[src/rtl/elevator_pkg.sv]
// elevator_pkg: floor labels, FSM states and the
// floor-to-one-hot decode shared by the elevator blocks.
package elevator_pkg;

  typedef logic [1:0] floor_t;

  localparam floor_t F1 = 2'd0;
  localparam floor_t F2 = 2'd1;
  localparam floor_t F3 = 2'd2;

  typedef enum logic [1:0] {
    IDLE,
    MOVE,
    DOOR
  } state_t;

  function automatic logic [2:0] floor_onehot(floor_t f);
    logic [2:0] oh;
    oh = 3'b000;
    unique case (1'b1)
      (f == F1): oh = 3'b001;
      (f == F2): oh = 3'b010;
      (f == F3): oh = 3'b100;
      default:   oh = 3'b000;
    endcase
    return oh;
  endfunction

endpackage

[src/rtl/elevator_scheduler_if.sv]
// elevator_scheduler_if: call buttons in, indicator
// and lamp outputs back to the panel.
interface elevator_scheduler_if;
  import elevator_pkg::*;

  logic [2:0] req;
  logic [2:0] pending;
  floor_t     floor;
  logic [2:0] floor_oh;
  floor_t     goal;
  logic       dir_up;
  logic       moving;
  logic       door_open;

  modport master (
    output req,
    input  pending, floor, floor_oh, goal,
    input  dir_up, moving, door_open
  );

  modport slave (
    input  req,
    output pending, floor, floor_oh, goal,
    output dir_up, moving, door_open
  );

endinterface

[src/rtl/elevator_tick_timer.sv]
// elevator_tick_timer: counts 0..TICKS-1 while run is
// high and pulses done on the terminal count.
module elevator_tick_timer #(
  parameter int TICKS = 5
) (
  input  logic clk,
  input  logic rst_n,
  input  logic run,
  input  logic restart,
  output logic done
);

  localparam int W = $clog2(TICKS + 1);
  localparam logic [W-1:0] LAST = W'(TICKS - 1);

  logic [W-1:0] cnt;

  // a restart request beats the terminal count
  assign done = run && !restart && (cnt == LAST);

  // count while running, reload on stop, restart or done
  always_ff @(posedge clk or negedge rst_n) begin
    if (!rst_n) begin
      cnt <= '0;
    end else if (!run || restart || done) begin
      cnt <= '0;
    end else begin
      cnt <= cnt + 1'b1;
    end
  end

endmodule

[src/rtl/elevator_scheduler.sv]
// elevator_scheduler: three-floor SCAN controller with
// request latch, travel timer and door dwell timer.
module elevator_scheduler
  import elevator_pkg::*;
#(
  parameter int MOVE_TICKS = 5,
  parameter int DOOR_TICKS = 2
) (
  input logic                 clk,
  input logic                 rst_n,
  elevator_scheduler_if.slave bus
);

  state_t     state, state_n;
  floor_t     floor, floor_n, nf, goal;
  logic       dir_up, dir_n, dir_eff, dir_use;
  logic [2:0] pending, pending_n;
  logic [2:0] clr, mask, here, nf_oh;
  logic [2:0] ahead, behind;
  logic       move_done, door_done, restart;

  function automatic logic [2:0] side(floor_t f, logic up);
    logic [2:0] m;
    m = '0;
    for (int i = 0; i < 3; i++)
      m[i] = up ? (i > int'(f)) : (i < int'(f));
    return m;
  endfunction

  function automatic floor_t nearest(logic [2:0] m,
                                     logic low_first);
    floor_t r;
    r = F1;
    if (low_first) begin
      for (int i = 2; i >= 0; i--)
        if (m[i]) r = floor_t'(i);
    end else begin
      for (int i = 0; i < 3; i++)
        if (m[i]) r = floor_t'(i);
    end
    return r;
  endfunction

  assign here  = floor_onehot(floor);
  assign nf    = dir_up ? floor + 2'd1 : floor - 2'd1;
  assign nf_oh = floor_onehot(nf);

  // direction is clamped at the end floors when idle
  assign dir_eff = (floor == F3) ? 1'b0 :
                   (floor == F1) ? 1'b1 : dir_up;
  assign dir_use = (state == IDLE) ? dir_eff : dir_up;

  assign ahead  = pending & side(floor, dir_use);
  assign behind = pending & side(floor, !dir_use);

  assign goal = (|ahead)  ? nearest(ahead, dir_use)   :
                (|behind) ? nearest(behind, !dir_use) :
                floor;

  assign restart = (state == DOOR) && (|(bus.req & here));

  elevator_tick_timer #(.TICKS(MOVE_TICKS)) u_move (
    .clk     (clk),
    .rst_n   (rst_n),
    .run     (state == MOVE),
    .restart (1'b0),
    .done    (move_done)
  );

  elevator_tick_timer #(.TICKS(DOOR_TICKS)) u_door (
    .clk     (clk),
    .rst_n   (rst_n),
    .run     (state == DOOR),
    .restart (restart),
    .done    (door_done)
  );

  // next state, floor, direction and request latch
  always_comb begin
    state_n = state;
    floor_n = floor;
    dir_n   = dir_up;
    clr     = '0;
    mask    = '0;
    unique case (state)
      IDLE: begin
        dir_n = dir_eff;
        if (|((pending | bus.req) & here)) begin
          state_n = DOOR;
          clr     = here;
        end else if (|ahead) begin
          state_n = MOVE;
        end else if (|behind) begin
          dir_n   = !dir_eff;
          state_n = MOVE;
        end
      end
      MOVE: begin
        if (move_done) begin
          floor_n = nf;
          if (|(pending & nf_oh)) begin
            state_n = DOOR;
            clr     = nf_oh;
          end else if (!(|(pending & side(nf, dir_up)))) begin
            state_n = IDLE;
          end
        end
      end
      DOOR: begin
        mask = here;
        if (door_done) state_n = IDLE;
      end
      default: state_n = IDLE;
    endcase
    pending_n = (pending | (bus.req & ~mask)) & ~clr;
  end

  // state register
  always_ff @(posedge clk or negedge rst_n) begin
    if (!rst_n) begin
      state   <= IDLE;
      floor   <= F1;
      dir_up  <= 1'b1;
      pending <= '0;
    end else begin
      state   <= state_n;
      floor   <= floor_n;
      dir_up  <= dir_n;
      pending <= pending_n;
    end
  end

  assign bus.pending   = pending;
  assign bus.floor     = floor;
  assign bus.floor_oh  = here;
  assign bus.goal      = goal;
  assign bus.dir_up    = dir_up;
  assign bus.moving    = (state == MOVE);
  assign bus.door_open = (state == DOOR);

endmodule
[src/flat_wrapper.sv]
// flat-port wrapper written by rule: the top's interface ports become plain ports
module elevator_scheduler_flat import elevator_pkg::*;
#(
  parameter int MOVE_TICKS = 5,
  parameter int DOOR_TICKS = 2
)
  (clk, rst_n, bus_req, bus_pending, bus_floor, bus_floor_oh, bus_goal, bus_dir_up, bus_moving, bus_door_open);
  elevator_scheduler_if bus_i ();
  input logic clk;
  input logic rst_n;
  input wire logic [$bits(bus_i.req)-1:0] bus_req;
  output wire logic [$bits(bus_i.pending)-1:0] bus_pending;
  output wire logic [$bits(bus_i.floor)-1:0] bus_floor;
  output wire logic [$bits(bus_i.floor_oh)-1:0] bus_floor_oh;
  output wire logic [$bits(bus_i.goal)-1:0] bus_goal;
  output wire logic [$bits(bus_i.dir_up)-1:0] bus_dir_up;
  output wire logic [$bits(bus_i.moving)-1:0] bus_moving;
  output wire logic [$bits(bus_i.door_open)-1:0] bus_door_open;
  assign bus_i.req = bus_req;
  assign bus_pending = bus_i.pending;
  assign bus_floor = bus_i.floor;
  assign bus_floor_oh = bus_i.floor_oh;
  assign bus_goal = bus_i.goal;
  assign bus_dir_up = bus_i.dir_up;
  assign bus_moving = bus_i.moving;
  assign bus_door_open = bus_i.door_open;
  elevator_scheduler #(.MOVE_TICKS(MOVE_TICKS), .DOOR_TICKS(DOOR_TICKS)) u_core (.clk(clk), .rst_n(rst_n), .bus(bus_i));
endmodule
[config.mk]
export PLATFORM = asap7
export DESIGN_NAME = elevator_scheduler_flat
export DESIGN_NICKNAME = d
export VERILOG_FILES = /design/src/rtl/elevator_pkg.sv /design/src/rtl/elevator_scheduler_if.sv /design/src/rtl/elevator_tick_timer.sv /design/src/rtl/elevator_scheduler.sv /design/src/flat_wrapper.sv
export SDC_FILE = /design/constraint.sdc
export NUM_CORES = 1
export LEC_CHECK = 0
export ABC_AREA = 1
export BUFFER_PORTS_ARGS = -buffer_cell BUFx2_ASAP7_75t_R
export CORE_MARGIN = 3
export CORE_UTILIZATION = 50
export CORNER = WC
export DETAILED_ROUTE_END_ITERATION = 8
export PLACE_DENSITY = 0.81
export SYNTH_ARGS = -nofsm -noshare
export SYNTH_HDL_FRONTEND = slang
export SYNTH_SLANG_ARGS = --single-unit
[constraint.sdc]
# times in ps, capacitances in fF
create_clock -name clk -period 680 [get_ports clk]
set_input_delay 204 -clock clk [delete_from_list [all_inputs] [get_ports clk]]
set_output_delay 204 -clock clk [all_outputs]
set_load 0.5 [all_outputs]
Word-level counts from Yosys, hierarchy flattened
Index checks and enable logic that the tools add are counted.
{"block": "totals", "wordCells": 113, "register_bits": 13}
{"block": "classes", "bitwise": 12, "n_mux": 47, "add_sub_neg": 4, "eq_ne": 12, "n_reduce_logical": 22, "n_lt_le_gt_ge": 10}
{"operator": "2-bit 2-to-1 mux", "n": 21}
{"operator": "3-bit AND", "n": 8}
{"operator": "3-bit case mux with 3 select lines", "n": 2}
{"operator": "3-bit OR reduction", "n": 6}
{"operator": "1-bit 2-to-1 mux", "n": 17}
{"operator": "3-bit 2-to-1 mux", "n": 5}
{"operator": "2-bit by 1-bit == test with 1-bit output, second input constant", "n": 4}
{"operator": "1-bit by 2-bit < comparator with 1-bit output, first input constant", "n": 4}
{"operator": "2-bit == test, second input constant", "n": 3}
{"operator": "2-bit zero test", "n": 3}
{"operator": "3-bit inverter", "n": 2}
{"operator": "3-bit OR", "n": 2}
{"operator": "2-bit case mux with 3 select lines", "n": 1}
{"operator": "3-bit case mux with 2 select lines", "n": 1}
{"operator": "2-bit by 1-bit adder with 2-bit output, second input constant", "n": 2}
{"operator": "1-bit by 2-bit > comparator with 1-bit output, first input constant", "n": 2}
{"operator": "2-bit > comparator, first input constant", "n": 2}
{"operator": "1-bit logical AND", "n": 4}
{"operator": "1-bit zero test", "n": 4}
{"operator": "2-bit < comparator, first input constant", "n": 2}
{"operator": "2-bit by 1-bit inequality test with 1-bit output, second input constant", "n": 2}
{"operator": "4-bit inequality test, second input constant", "n": 1}
{"operator": "4-bit AND reduction", "n": 1}
{"operator": "3-bit by 1-bit adder with 3-bit output, second input constant", "n": 1}
{"operator": "other kinds (5)", "n": 7}

Longest topological paths before layout
{"block": "logic_depth", "word_depth": 12, "depth_mapped": 11, "mapped_depth_nobuf": 9}

Cells and area by module
A second synthesis with hierarchy kept.
{"block": "unflattened", "hier_cells": 160, "hier_area_um2": 20.310}
{"module": "elevator_scheduler", "cells_per_inst": 133, "area_each_um2": 16.155, "n_inst": 1, "seq_area_each_um2": 3.033}
{"module": "elevator_tick_timer at u_core.u_move", "cells_per_inst": 18, "area_each_um2": 2.537, "n_inst": 1, "seq_area_each_um2": 1.137}
{"module": "elevator_tick_timer at u_core.u_door", "cells_per_inst": 9, "area_each_um2": 1.618, "n_inst": 1, "seq_area_each_um2": 0.758}

Least setup slack after synthesis
No wires, ideal clock.
{"block": "synth_path", "path_kind": "flip-flop to output port", "startpoint": "register u_core.state[0]", "endpoint": "output port bus_goal[1]", "setup_slack_ps": 68.9, "arrival_time_ps": 407.1, "stages_incl_launch_ff": 7, "cell_sequence": "DFFASRHQNx1 -> AND2x4 -> AOI211x1 -> NOR2x2 -> NAND2x2 -> AND3x1 -> AO21x2"}
{"block": "synth_via", "elab_chain_len": 10}
{"item": "from (decl)", "line": "elevator_scheduler.sv:14", "text": "state_t state, state_n;"}
{"item": "from (signal assigned)", "line": "elevator_scheduler.sv:126", "text": "state <= state_n;"}
{"item": "2-bit zero test *", "line": "elevator_scheduler.sv:51", "text": "assign dir_use = (state == IDLE) ? dir_eff : dir_up;"}
{"item": "1-bit 2-to-1 mux *", "line": "elevator_scheduler.sv:51"}
{"item": "1-bit 2-to-1 mux", "line": "elevator_scheduler.sv:26", "text": "m[i] = up ? (i > int'(f)) : (i < int'(f));"}
{"item": "3-bit AND", "line": "elevator_scheduler.sv:54", "text": "assign behind = pending & side(floor, !dir_use);"}
{"item": "2-bit 2-to-1 mux (3 in series)", "line": "elevator_scheduler.sv:36", "text": "if (m[i]) r = floor_t'(i);"}
{"item": "2-bit 2-to-1 mux", "line": "elevator_scheduler.sv:34", "text": "if (low_first) begin"}
{"item": "2-bit 2-to-1 mux", "line": "elevator_scheduler.sv:57", "text": "(|behind) ? nearest(behind, !dir_use) :"}
{"item": "2-bit 2-to-1 mux *", "line": "elevator_scheduler.sv:56", "text": "assign goal = (|ahead) ? nearest(ahead, dir_use) :"}
{"item": "to (decl)", "line": "flat_wrapper.sv:15", "text": "output wire logic [$bits(bus_i.goal)-1:0] bus_goal;"}
Mark *: on every way between the ends. The rest lies on a longest branch, timed or not.

Final worst setup path
{"block": "layout_path", "startpoint": "register u_core.floor[0], in the netlist u_core.bus.floor[0]", "endpoint": "output port bus_goal[1]"}
{"block": "layout_via", "elab_chain_len": 12}
{"item": "from (decl)", "line": "elevator_scheduler.sv:15", "text": "floor_t floor, floor_n, nf, goal;"}
{"item": "from (signal assigned)", "line": "elevator_scheduler.sv:127", "text": "floor <= floor_n;"}
{"item": "2-bit zero test", "line": "elevator_scheduler.sv:50", "text": "(floor == F1) ? 1'b1 : dir_up;"}
{"item": "1-bit 2-to-1 mux", "line": "elevator_scheduler.sv:50"}
{"item": "1-bit 2-to-1 mux", "line": "elevator_scheduler.sv:49", "text": "assign dir_eff = (floor == F3) ? 1'b0 :"}
{"item": "1-bit 2-to-1 mux", "line": "elevator_scheduler.sv:51"}
{"item": "1-bit 2-to-1 mux", "line": "elevator_scheduler.sv:26"}
{"item": "3-bit AND", "line": "elevator_scheduler.sv:54"}
{"item": "2-bit 2-to-1 mux (3 in series)", "line": "elevator_scheduler.sv:36"}
{"item": "2-bit 2-to-1 mux", "line": "elevator_scheduler.sv:34"}
{"item": "2-bit 2-to-1 mux", "line": "elevator_scheduler.sv:57"}
{"item": "2-bit 2-to-1 mux *", "line": "elevator_scheduler.sv:56"}
Marked as above.

==> flow_metrics.env <==
export IMPL_status="completed"
export IMPL_cts_clk_slew_worst_paths_ps=39
export IMPL_netlist_instances=148
export IMPL_grt_max_degree=14
export IMPL_synthArstFlopShare_pct=100
export IMPL_final_max_slew_viol_count=0
export IMPL_drive_gt1_share_pct=40.9
export IMPL_grt_setup_unrepaired="true"
export IMPL_slew_headroom_pct=69.4
export IMPL_firstDrtPassIters=4
export IMPL_chipHeight_um=12.2
export IMPL_powerDensity_nw_per_um2=7510
export IMPL_portBuffers=17
export IMPL_synth_distinct_cells=32
export IMPL_cts_buffer_depth=2
export IMPL_rr_worst_depth=10
export IMPL_holdPathStages=2
export IMPL_coreArea_um2=36.9
export IMPL_ir_drop_mv=2.31
export IMPL_fmax_ghz=1.48
export IMPL_seq_area_um2=4.93
export IMPL_routed_wl_m3_um=217
export IMPL_timing_final_crit_share_pct=99.7
export IMPL_yosysWarnings=1
export IMPL_cts_hold_buf=0
export IMPL_syn_area_um2=19.5
export IMPL_grt_pass1_wl_um=665
export IMPL_synth_ff_latch_count=13
export IMPL_finClkSkew_ps=4.53
export IMPL_ios=18
export IMPL_vias=1415
export IMPL_diodes=0
export IMPL_p_leak_nw=267
export IMPL_whs_ps=95.2
export IMPL_wire_per_inst_um=1.70
export IMPL_numCtsBuffers=3
export IMPL_critPathKind="register to output pin"
export IMPL_cts_root_buffer="BUFx2"
export IMPL_synth_most_common_cell="INVx1"
export IMPL_grt_overflow=0
export IMPL_cts_htree_levels=1
export IMPL_track_usage_pct=3.36
export IMPL_chipWidth_um=12.2
export IMPL_start_util_pct=52.8
export IMPL_finalWeightedCongestion=0.495
export IMPL_path_max_fanout=9
export IMPL_synth_top_flop_cell="DFFASRHQNx1"
export IMPL_cts_tree="done"
export IMPL_synth_largest_area_cell="DFFASRHQNx1"
export IMPL_insertion_delay_ps=62
export IMPL_clkSinkCount=13
export IMPL_grt_pass1_vias=1373
export IMPL_yosys_top_cells_count="INVx1, OAI21x1, DFFASRHQNx1"
export IMPL_die_area_um2=150
export IMPL_synthTopCellsByArea="DFFASRHQNx1, OAI21x1, BUFx12f"
export IMPL_worstSetupStartpointType="register"
export IMPL_ant_nets=0
export IMPL_hp_class="register to register"
export IMPL_wl_m4_um=35
export IMPL_wirelength_um=402
export IMPL_fp_row_count=22
export IMPL_avgSynthCellArea_um2=0.132
export IMPL_ys_seq_area_share_pct=25.3
export IMPL_area_growth_pct=20.8
export IMPL_worstPathArrival_ps=474
export IMPL_viasPerCell=5.97
export IMPL_cp_data_required_time_ps=476
export IMPL_synth_top_area_share_pct=25.3
export IMPL_max_cap_violations=0
export IMPL_fillers=175
export IMPL_post_route_drc_count=0
export IMPL_cp_end_kind="output pin"
export IMPL_initialDrtViolationCount=6
export IMPL_fin_crit_ps=678
export IMPL_worst_pin_slew_ps=97.9
export IMPL_finalSetupViolCount=0
export IMPL_fin_tns_setup_ps=0
export IMPL_dp_hpwl_um=332
export IMPL_m2_length_um=135
export IMPL_layout_nets=199
export IMPL_final_hold_viol_count=0
export IMPL_multi_input_area_um2=12.1
flip-flops by register name, summed over array words and instances (netlist names):
register / count
u_core.bus.pending: 3
u_core.u_move.cnt: 3
u_core.bus.floor: 2
u_core.state: 2
u_core.u_door.cnt: 2
u_core.bus.dir_up: 1
path summary, 6_finish.rpt:
check | startpoint | slack (ps) | to
min | u_core.u_door.cnt[1] | 95 | u_core.u_door.cnt[1]
max reg2reg | u_core.state[1] | 197 | u_core.bus.dir_up
min in group asynchronous | rst_n | 141 | u_core.u_move.cnt[0]
min reg2reg | u_core.u_door.cnt[1] | 95 | u_core.u_door.cnt[1]
max | u_core.bus.floor[0] | 2 | bus_goal[1]
max in group asynchronous | rst_n | 484 | u_core.bus.dir_up
critical path, stage by stage, from the launching register on:
cell,delay [ps]
DFFASRHQNx1,98
BUFx6f,38
BUFx6f,31
INVx6,19
NAND2x1,25
AO21x1,46
NOR2x2,26
NOR2x2,32
AND3x1,31
AO21x2,34
BUFx2,28
placed cells by master, fill, tap and decap left out, types with 3 or more instances in the layout:
cell type    synthesis  final
BUFx2                1     30
AOI21x1              5      5
OA21x2               5      5
OR3x1                3      3
AND3x1               4      4
INVx2                3      4
AO21x1               9      9
AOI211x1             3      3
INVx1               19     18
AND2x2               5      5
NAND2x2              6      6
BUFx6f               0      5
NOR2x1              12     11
TIEHIx1              1     13
DFFASRHQNx1         13     13
NOR2x2               7      8
NAND2x1             12     12
OAI21x1             14     14
NOR3x1               3      3
through the flow:
stage               setup slack, ps  instance area [um2]  total power (W)  instances  utilization, %
floorplan                      68.9                 20.0         0.000138        160               -
finish                         2.19                 23.5         0.000177        237            63.8
global placement               31.2                 21.7         0.000148        219            58.8
CTS                            1.39                 23.1         0.000172        232            62.5
detailed placement             27.4                 21.7         0.000150        219            58.8
global route                  -11.2                 23.5         0.000185        237            63.8
power breakdown:
group / leakage [nW] / switching (W) / internal, W
registers: 29.1 / 0.00000578 / 0.0000224
logic: 231 / 0.0000767 / 0.0000571
clock network: 7.07 / 0.00000607 / 0.00000833
total: 267 / 0.0000886 / 0.0000879
cells by family after synthesis:
group | after synthesis | synth area share [%]
AO/OA/AOI/OAI | 43 | 26.2
XOR/XNOR | 2 | 1.65
flip-flops | 13 | 25.3
other | 1 | 0.225
buffers and inverters | 30 | 12.6
AND/OR/NAND/NOR | 59 | 34.1
area by class of cell:
cell class	count	share of cell area (%)
Clock buffer	4	1.80
Tie cell	13	2.42
Tap cell	44	5.45
Multi-Input combinational cell	104	51.5
Timing Repair Buffer	34	12.2
Sequential cell	13	20.9
Inverter	25	5.70
metal layers:
metal | part of all wire, % | track usage, % | vias up
M7 | 0 | 0 | -
M6 | 0 | 0 | 0
M5 | 3.5 | 0.676 | 0
M4 | 8.7 | 1.38 | 15
M3 | 54 | 7.43 | 72
M2 | 34 | 6.58 | 771
M1 | - | - | 557
timing repair:
action                                  4_1_cts  5_1_grt
gates resized for setup                       0        4
setup buffers                                 9        5
pin swaps                                     2        8
endpoints found under the setup margin        2        2
(Power assumes the default switching activity.)
